<file path="src/rtl/instruction_memory_pkg.sv">
// ----------------------------------------------------------------------------
// instruction_memory_pkg : constants and FSM state type for the instruction store
// Revision: 1.0
// ----------------------------------------------------------------------------
`default_nettype none

package instruction_memory_pkg;

  localparam logic [31:0] INSTR_HALT        = 32'hFFFF_FFFF;
  localparam int          DEFAULT_MEM_WORDS = 64;

  typedef enum logic [1:0] {
    STATE_BYTE0 = 2'd0,
    STATE_BYTE1 = 2'd1,
    STATE_BYTE2 = 2'd2,
    STATE_BYTE3 = 2'd3
  } asm_state_t;

endpackage

`default_nettype wire

</file>
<file path="src/rtl/instruction_memory_word_assembler.sv">
// ----------------------------------------------------------------------------
// word_assembler : packs accepted load bytes big-endian into 32-bit words
// Revision: 1.0
// ----------------------------------------------------------------------------
`default_nettype none

module word_assembler
  import instruction_memory_pkg::*;
(
  input  logic        i_clk,
  input  logic        i_reset,
  input  logic        i_clear,
  input  logic        i_accept,
  input  logic [7:0]  i_data,
  output logic        o_word_valid,
  output logic [31:0] o_word
);

  asm_state_t  state;
  logic [23:0] partial;

  always_ff @(posedge i_clk or posedge i_reset) begin
    if (i_reset) begin
      state   <= STATE_BYTE0;
      partial <= 24'd0;
    end else if (i_clear) begin
      state   <= STATE_BYTE0;
      partial <= 24'd0;
    end else if (i_accept) begin
      case (state)
        STATE_BYTE0: begin
          partial[23:16] <= i_data;
          state          <= STATE_BYTE1;
        end
        STATE_BYTE1: begin
          partial[15:8] <= i_data;
          state         <= STATE_BYTE2;
        end
        STATE_BYTE2: begin
          partial[7:0] <= i_data;
          state        <= STATE_BYTE3;
        end
        default: begin
          partial <= 24'd0;
          state   <= STATE_BYTE0;
        end
      endcase
    end
  end

  // The completed word is presented in the same cycle as its last byte so the
  // array captures it on the accepting edge.
  assign o_word_valid = i_accept && (state == STATE_BYTE3);
  assign o_word       = {partial, i_data};

endmodule

`default_nettype wire

</file>
<file path="src/rtl/instruction_memory.sv">
// ----------------------------------------------------------------------------
// instruction_memory : byte-loaded instruction store with combinational fetch
// Revision: 1.0
// ----------------------------------------------------------------------------
`default_nettype none

module instruction_memory
  import instruction_memory_pkg::*;
#(
  parameter int PC_SIZE   = 32,
  parameter int WORD_SIZE = 32,
  parameter int MEM_WORDS = DEFAULT_MEM_WORDS
) (
  input  logic                 i_clk,
  input  logic                 i_reset,
  input  logic                 i_clear,
  input  logic                 i_write_enable,
  input  logic [7:0]           i_data,
  input  logic [PC_SIZE-1:0]   i_pc,
  output logic [WORD_SIZE-1:0] o_instruction,
  output logic                 o_empty,
  output logic                 o_full,
  output logic                 o_overflow
);

  localparam int AW = $clog2(MEM_WORDS);

  logic [WORD_SIZE-1:0] mem [MEM_WORDS];
  logic [AW:0]          wr_ptr;
  logic                 overflow;
  logic                 accept;
  logic                 word_valid;
  logic [31:0]          word;

  assign accept = i_write_enable && !o_full && !i_clear;

  word_assembler u_word_assembler (
    .i_clk        (i_clk),
    .i_reset      (i_reset),
    .i_clear      (i_clear),
    .i_accept     (accept),
    .i_data       (i_data),
    .o_word_valid (word_valid),
    .o_word       (word)
  );

  // Array contents survive clear; visibility is governed by wr_ptr alone.
  always_ff @(posedge i_clk) begin
    if (word_valid) begin
      mem[wr_ptr[AW-1:0]] <= word;
    end
  end

  always_ff @(posedge i_clk or posedge i_reset) begin
    if (i_reset) begin
      wr_ptr   <= '0;
      overflow <= 1'b0;
    end else if (i_clear) begin
      wr_ptr   <= '0;
      overflow <= 1'b0;
    end else begin
      if (word_valid) begin
        wr_ptr <= wr_ptr + 1'b1;
      end
      if (i_write_enable && o_full) begin
        overflow <= 1'b1;
      end
    end
  end

  assign o_full     = (wr_ptr == (AW+1)'(MEM_WORDS));
  assign o_empty    = (wr_ptr == '0);
  assign o_overflow = overflow;

  logic [AW-1:0]         rd_index;
  logic [PC_SIZE-AW-3:0] pc_high;
  logic                  rd_hit;
  logic                  unused_pc_lsbs;

  assign rd_index       = i_pc[AW+1:2];
  assign pc_high        = i_pc[PC_SIZE-1:AW+2];
  assign unused_pc_lsbs = ^i_pc[1:0];
  assign rd_hit         = (pc_high == '0) && ({1'b0, rd_index} < wr_ptr);
  assign o_instruction  = rd_hit ? mem[rd_index] : WORD_SIZE'(INSTR_HALT);

endmodule

`default_nettype wire
</file>
<file path="config.mk">
export PLATFORM = asap7
export DESIGN_NAME = instruction_memory
export DESIGN_NICKNAME = d
export VERILOG_FILES = /design/src/rtl/instruction_memory_pkg.sv /design/src/rtl/instruction_memory_word_assembler.sv /design/src/rtl/instruction_memory.sv
export SDC_FILE = /design/constraint.sdc
export NUM_CORES = 2
export LEC_CHECK = 0
export ABC_AREA = 1
export BUFFER_PORTS_ARGS = -buffer_cell BUFx2_ASAP7_75t_R
export CELL_PAD_IN_SITES_DETAIL_PLACEMENT = 1
export CELL_PAD_IN_SITES_GLOBAL_PLACEMENT = 2
export CORE_MARGIN = 0.75
export CORE_UTILIZATION = 46
export CORNER = WC
export DETAILED_ROUTE_END_ITERATION = 7
export PLACE_DENSITY = 0.91
export RECOVER_POWER = 50
export SYNTH_ARGS = -nofsm -noshare
export SYNTH_HDL_FRONTEND = slang
export SYNTH_SLANG_ARGS = --single-unit
</file>
<file path="constraint.sdc">
# times in ps, capacitances in fF
create_clock -name i_clk -period 1310 [get_ports i_clk]
set_input_delay 65.5 -clock i_clk [delete_from_list [all_inputs] [get_ports i_clk]]
set_output_delay 65.5 -clock i_clk [all_outputs]
set_load 1 [all_outputs]
</file>
## Yosys cells after proc, flatten, opt, wreduce, memory -nomap -nowiden

Memory sizes are Yosys's and may differ from the RTL's.
Cells that the tools add are included.

| cells by class | value |
|---|---|
| eq/ne operators | 7 |
| reduce and logical (&&, ||, !) cells | 19 |
| $lt $le $gt $ge | 1 |
| $add $sub $neg | 1 |
| muxes and demuxes | 15 |

Operator list:

| operator | number |
|---|---|
| 24-bit two-way mux | 2 |
| 8-bit one-hot mux with 2 select lines | 3 |
| 32-bit two-way mux | 1 |
| 24-bit logical NOT | 1 |
| 7-bit two-way mux | 2 |
| 7-bit by 1-bit adder with 7-bit output, second input constant | 1 |
| 7-bit == test, second input constant | 1 |
| 7-bit logical NOT | 1 |
| 6-bit by 7-bit less-than comparator with 1-bit output | 1 |
| 2-bit by 1-bit inequality test with 1-bit output, second input constant | 3 |
| 2-bit one-hot mux with 3 select lines | 1 |
| 2-bit AND reduction | 3 |
| 2-bit nonzero test | 3 |
| 2-bit OR reduction | 3 |
| 1-bit logical AND | 5 |
| 2-bit == test, second input constant | 2 |
| 1-bit two-way mux | 4 |
| 2-bit two-way mux | 2 |
| 2-bit by 1-bit == test with 1-bit output, second input constant | 1 |
| 1-bit logical NOT | 2 |
| 2-bit logical NOT | 1 |

| storage, ports and cells | value |
|---|---|
| word-level logic and storage cells | 50 |
| RAM bits | 2,048 |
| output and inout port bits | 35 |
| input bits | 44 |
| memories | 1 |
| flip-flop bits (word level) | 34 |

Memory list:

| memory | depth | width | rd ports | clocked after memory_dff | wr ports | line | RTL |
|---|---|---|---|---|---|---|---|
| mem | 64 | 32 | 1 | 0 | 1 | instruction_memory.sv:28 | `logic [WORD_SIZE-1:0] mem [MEM_WORDS];` |

## Depth between registers and ports, before layout

| logic depth | value |
|---|---|
| word-level depth | 7 |
| mapped depth | 13 |
| gate-level depth less buffers | 9 |

## Hierarchy

A second synthesis with hierarchy kept.

| unflattened totals | value |
|---|---|
| cells, all modules | 11,665 |
| area total of the unflattened synthesis | 1,487.816 µm² |

By module, submodules not included:

| module | sequential area each (µm²) | cells each | times used | area each (µm²) |
|---|---|---|---|---|
| instruction_memory | 600.229 | 11,521 | 1 | 1,468.439 |
| word_assembler | 9.856 | 144 | 1 | 19.377 |

## Least setup slack after synthesis

OpenSTA, ideal clock, no wires.

| timing | value |
|---|---|
| path type | register to register |
| from | register wr_ptr[2] |
| to | memory mem[32][10] |
| cell stages (with the launch flop) | 13 |
| period minus slack after synthesis | 650.4 ps |
| buffers on the path | 4 |
| setup time | 29.9 ps |
| required time | 1,280.1 ps |
| slack | 659.6 ps |
| arrival | 620.5 ps |
| path through | DFFASRHQNx1 -> BUFx2 -> NAND3x1 -> NOR2x1 -> AOI21x1 -> NAND3x1 -> BUFx4f -> NOR2x1 -> AND2x2 -> BUFx3 -> BUFx2 -> NAND2x1 -> OAI21x1 |

| between the ends | value |
|---|---|
| longest elaborated chain between the ends | 7 |

RTL lines:

| item | line | RTL |
|---|---|---|
| start: declaration | instruction_memory.sv:29 | `logic [AW:0] wr_ptr;` |
| start signal: assignment | instruction_memory.sv:63 | `wr_ptr <= wr_ptr + 1'b1;` |
| 7-bit == test | instruction_memory.sv:71 | `assign o_full = (wr_ptr == (AW+1)'(MEM_WORDS));` |
| 1-bit logical NOT | instruction_memory.sv:35 | `assign accept = i_write_enable && !o_full && !i_clear;` |
| 1-bit logical AND (2 in a row) | instruction_memory.sv:35 |  |
| 1-bit logical AND | instruction_memory_word_assembler.sv:53 | `assign o_word_valid = i_accept && (state == STATE_BYTE3);` |
| 1-bit two-way mux | instruction_memory.sv:49 | `if (word_valid) begin` |
| 1-bit two-way mux (implied by the code) | instruction_memory.sv:50 | `mem[wr_ptr[AW-1:0]] <= word;` |
| end: declaration | instruction_memory.sv:28 |  |

Several ways; a longest one is shown, not always the timed one.

## Worst setup path in the final report

| timing | value |
|---|---|
| from | register wr_ptr[4] |
| to | memory mem[30][25] |

Same word-level chain as after synthesis.

==> run_summary.xml <==
<?xml version="1.0" encoding="UTF-8"?>
<metrics>
  <group name="run_status">
    <metric name="run_status" unit="">finished with violations</metric>
    <metric name="violations" unit="">slew limit</metric>
  </group>
  <group name="synth">
    <metric name="main_combinational_cell_family_by_area_after_synthesis" unit="">compound AO/OA/AOI/OAI gates</metric>
    <metric name="synthesis.area" unit="um^2">1796</metric>
    <metric name="netlist.top_cell.by_area" unit="">DFFHQNx1</metric>
    <metric name="number_of_distinct_library_cell_variants_in_the_gate_level_netlist_after_synthesis" unit="">34</metric>
    <metric name="seq_area_frac_synth" unit="%">33.97</metric>
    <metric name="ys_warn_count" unit="">1</metric>
    <metric name="synth.avg_cell_area" unit="um^2">0.1258</metric>
    <metric name="synth_seq_cells" unit="">2082</metric>
    <metric name="synth_compound_area_share" unit="%">29.19</metric>
    <metric name="yosys-top-cells-area" unit="">DFFHQNx1 33%, OAI21x1 17%, NAND2x1 12%</metric>
    <metric name="yosys.area_share.simple" unit="%">26.72</metric>
    <metric name="synth-async-reset-ratio" unit="%">1.633</metric>
    <metric name="synth-main-ff-cell" unit="">DFFHQNx1</metric>
    <metric name="synth_xor_xnor_area_share" unit="%">0.01786</metric>
    <metric name="synthAdderAreaFrac" unit="%">0</metric>
    <metric name="number_of_instances_in_the_synthesized_netlist" unit="">14280</metric>
    <metric name="synth_top_cells_by_count" unit="">2578 x OAI21x1, 2441 x NAND2x1, 2048 x DFFHQNx1, 1652 x INVx1, 1308 x NAND3x1</metric>
    <metric name="most_frequent_cell_after_synthesis" unit="">OAI21x1</metric>
    <metric name="netlist.area_leader.share" unit="%">33.25</metric>
  </group>
  <group name="global_route">
    <metric name="grt_max_degree" unit="">85</metric>
    <metric name="grt_pass1_wl" unit="um">70940</metric>
    <metric name="grt_total_usage" unit="%">14.14</metric>
    <metric name="number_of_global_route_vias_before_repair" unit="">112800</metric>
    <metric name="grt-ovfl-total" unit="">0</metric>
  </group>
  <group name="clock_tree">
    <metric name="post-cts-setup-buffer-count" unit="">0</metric>
    <metric name="cts_buffers" unit="">134</metric>
    <metric name="cts_num_sinks" unit="">2082</metric>
    <metric name="clkSlewWorstSetupHoldPaths" unit="ps">23</metric>
    <metric name="resize_count_post_cts" unit="">0</metric>
    <metric name="clock_tree.htree_level_count" unit="">4</metric>
    <metric name="clock_tree.root_cell" unit="">BUFx16f</metric>
    <metric name="clk_latency" unit="ps">166</metric>
    <metric name="clock_path_buffers" unit="">4</metric>
    <metric name="tritoncts" unit="">built</metric>
  </group>
  <group name="worst_setup_path">
    <metric name="worst-endpoint-arrival" unit="ps">1341</metric>
    <metric name="critical_path.most_common_cell" unit="">BUFx2</metric>
    <metric name="reg2reg_depth" unit="">10</metric>
    <metric name="critPathRequiredTime" unit="ps">1445</metric>
    <metric name="critical_path.reg2reg.startpoint" unit="">wr_ptr[4]$_DFFE_PP0P_</metric>
    <metric name="cp-endpoint" unit="">mem[30][25]$_DFFE_PP_</metric>
    <metric name="cp_cell_sequence" unit="">NAND3x2, NOR2x1, AOI21x1, NAND3x1, BUFx2, NOR3x2, INVx4, BUFx2, OAI21x1, NAND2x1</metric>
    <metric name="timing.reg2reg.setup_slack" unit="ps">104</metric>
    <metric name="critical_path_class" unit="">reg2reg</metric>
    <metric name="nature_of_the_critical_path_endpoint" unit="">register</metric>
    <metric name="worst_setup_path_startpoint" unit="">wr_ptr[4]$_DFFE_PP0P_</metric>
    <metric name="worst_setup_path_start_kind" unit="">register</metric>
    <metric name="worstReg2RegEnd" unit="">mem[30][25]$_DFFE_PP_</metric>
    <metric name="cp_max_stage_delay" unit="ps">240</metric>
    <metric name="crit_path_max_fanout" unit="">41</metric>
    <metric name="slowest_stage" unit="">BUFx2</metric>
  </group>
  <group name="timing">
    <metric name="setup_violations" unit="">0</metric>
    <metric name="final_max_slew_viol_count" unit="">977</metric>
    <metric name="hold_violations" unit="">0</metric>
    <metric name="totalNegativeSetupSlack" unit="ps">0</metric>
    <metric name="max_freq" unit="MHz">829.2</metric>
    <metric name="shortest_clock_period_the_worst_path_allows_after_layout" unit="ps">1206</metric>
    <metric name="timing.final.crit_share" unit="%">92.06</metric>
    <metric name="finClkSkew" unit="ps">15.24</metric>
    <metric name="worst-slew-pin-transition" unit="ps">565.3</metric>
    <metric name="unrepaired_setup_endpoints_after_global_routing" unit="">false</metric>
    <metric name="worst_slew_margin_rel" unit="%">-76.65</metric>
  </group>
  <group name="floorplanning">
    <metric name="die_y" unit="um">63.98</metric>
    <metric name="io-pin-count" unit="">79</metric>
    <metric name="start_util" unit="%">46.13</metric>
    <metric name="fp.coreArea" unit="um^2">3893</metric>
    <metric name="dieArea" unit="um^2">4094</metric>
    <metric name="die-width" unit="um">63.98</metric>
    <metric name="fp-row-count" unit="">231</metric>
  </group>
  <group name="route">
    <metric name="vias" unit="">127100</metric>
    <metric name="m4_length" unit="um">5914</metric>
    <metric name="dr.first_iter.drc_count" unit="">1871</metric>
    <metric name="detailedRoute.firstPassIterationCount" unit="">7</metric>
    <metric name="ant_nets" unit="">0</metric>
    <metric name="route.m3.wl" unit="um">24760</metric>
    <metric name="wl_per_cell" unit="um">3.460</metric>
    <metric name="route.detailed.vias_per_inst" unit="">8.890</metric>
    <metric name="detail_route.drc_violations" unit="">0</metric>
    <metric name="route.layer.m2.wl" unit="um">18130</metric>
    <metric name="wl" unit="um">49490</metric>
  </group>
  <group name="job">
    <metric name="cap_violations" unit="">0</metric>
  </group>
  <group name="pwr">
    <metric name="share_seq_of_total_power" unit="%">45.9</metric>
    <metric name="clock_power_share" unit="%">45.4</metric>
    <metric name="part_of_the_total_power_dissipated_in_combinational_logic" unit="%">8.7</metric>
    <metric name="p_sw_share" unit="%">23.18</metric>
    <metric name="leakagePower" unit="nW">19950</metric>
    <metric name="fin_total_pwr" unit="W">0.003251</metric>
    <metric name="p_switching" unit="W">0.0007534</metric>
    <metric name="peakVddDrop" unit="mV">1.041</metric>
    <metric name="internal_power" unit="W">0.002478</metric>
    <metric name="cellPowerDensity" unit="nW/um^2">1778</metric>
  </group>
  <group name="placed_design">
    <metric name="place.gp.congestion" unit="">0.5624</metric>
    <metric name="placement.io_buffers" unit="">76</metric>
    <metric name="detailedPlacementHpwl" unit="um">28810</metric>
  </group>
  <group name="layout">
    <metric name="fillers" unit="">24500</metric>
    <metric name="antenna_diode_count" unit="">0</metric>
    <metric name="layout-drive-gt1-share" unit="%">9.173</metric>
    <metric name="finish.net_count" unit="">13550</metric>
    <metric name="area_growth" unit="%">1.783</metric>
  </group>
  <group name="worst_hold_path">
    <metric name="hp-class" unit="">in2reg</metric>
  </group>
</metrics>
[worst min path at each step]
stage | start | end | slack, ps | depth (start not counted)
2_1_floorplan | mem[24][10]$_DFFE_PP_ | mem[24][10]$_DFFE_PP_ | 73 | 1
3_3_place_gp | mem[48][16]$_DFFE_PP_ | mem[48][16]$_DFFE_PP_ | 75 | 1
3_5_place_dp | mem[24][30]$_DFFE_PP_ | mem[24][30]$_DFFE_PP_ | 76 | 1
4_1_cts | i_data[6] | mem[32][6]$_DFFE_PP_ | 0.3 | 4
5_1_grt | i_data[6] | mem[5][6]$_DFFE_PP_ | 15 | 4
6_report | i_data[6] | mem[44][6]$_DFFE_PP_ | 24 | 4
[cells by family (layout without fill, tap and decap cells)]
| logic type | count (synthesis) | count (layout) |
|---|---|---|
| buf+inv | 3096 | 2388 |
| compound gates | 4721 | 4721 |
| xor+xnor | 2 | 2 |
| simple gates | 4378 | 4378 |
| other cells | 1 | 34 |
| flops | 2082 | 2082 |
[area by class of cell]
type | instances | area, um^2 | share of cell area [%]
multi-input cells | 9101 | 1004 | 54.93
flip-flops and latches | 2082 | 610.1 | 33.37
inverters | 1652 | 74.27 | 4.063
clock buffers | 215 | 68.31 | 3.737
repair buffers | 503 | 47.01 | 2.571
well taps | 695 | 20.27 | 1.109
clock inverters | 18 | 2.435 | 0.1332
tie cells | 34 | 1.487 | 0.08136
[registers in the layout, indices dropped and copies added (netlist names)]
| signal | cells |
|---|---|
| u_word_assembler.partial | 24 |
| mem | 2048 |
| o_overflow | 1 |
| wr_ptr | 7 |
| u_word_assembler.state | 2 |
[routing by layer]
| metal | vias up | GRT usage, % | part of all wire (%) |
|---|---|---|---|
| M6 | 0 | 0 | 0.030 |
| M3 | 7644 | 30.08 | 50 |
| M1 | 44470 | - | - |
| M2 | 74510 | 34.09 | 37 |
| M5 | 18 | 1.367 | 1.3 |
| M4 | 481 | 2.774 | 12 |
| M7 | - | 0 | 0 |
[placed cells by master (no fill, tap or decap), types with 17 or more instances in the layout]
cell / Yosys / final
AND2x2: 22 / 22
BUFx10: 0 / 17
BUFx24: 0 / 123
TIEHIx1: 1 / 34
INVx4: 0 / 43
NAND2x1: 2441 / 2443
NOR2x1: 480 / 481
AO21x1: 880 / 880
OR2x2: 75 / 75
BUFx6f: 0 / 47
DFFASRHQNx1: 34 / 34
BUFx3: 144 / 65
AOI211x1: 61 / 61
DFFHQNx1: 2048 / 2048
INVx1: 1652 / 1600
AOI21x1: 799 / 799
BUFx4f: 1 / 31
OA21x2: 350 / 350
BUFx5: 15 / 127
NAND3x1: 1308 / 1308
BUFx16f: 0 / 17
AND3x1: 17 / 17
BUFx2: 1243 / 287
OAI21x1: 2578 / 2578
[stage by stage]
| step | cells | util [%] | setup WS, ps | hold WS (ps) | instance area, um^2 |
|---|---|---|---|---|---|
| floorplan | 14310 | - | 659.6 | 73.02 | 1797 |
| global placement | 14050 | 45.17 | 234.3 | 75.39 | 1759 |
| detailed placement | 14050 | 45.17 | 228.8 | 76.17 | 1759 |
| CTS | 14300 | 47.02 | 225.5 | 0.3213 | 1831 |
| global route | 14300 | 46.95 | 91.29 | 14.74 | 1828 |
| finish | 14300 | 46.95 | 104.0 | 24.36 | 1828 |
[what timing repair did]
| item | CTS | global route |
|---|---|---|
| hold buffers | 17 | 0 |
| hold endpoints to repair | 200 | 0 |
| endpoints found under the setup margin | 0 | 0 |
[critical path, delay by kind of cell, from the launching register on]
family,cells,cell delay (ps)
DFF,1,150
and+or+nand+nor,5,395
AOI/OAI and AO/OA,2,132
buffers and inverters,3,452
[power groups by stage]
stage	Clock, W	Combinational [W]	Sequential (W)
finish	0.00147	0.000284	0.00149
global route	0.00152	0.000294	0.00149
CTS	0.00147	0.000282	0.00149
detailed placement	0	0.000281	0.00154
global placement	0	0.000280	0.00154
floorplan	0	0.000245	0.00154
No activity file was read; power rests on OpenSTA's default activity.
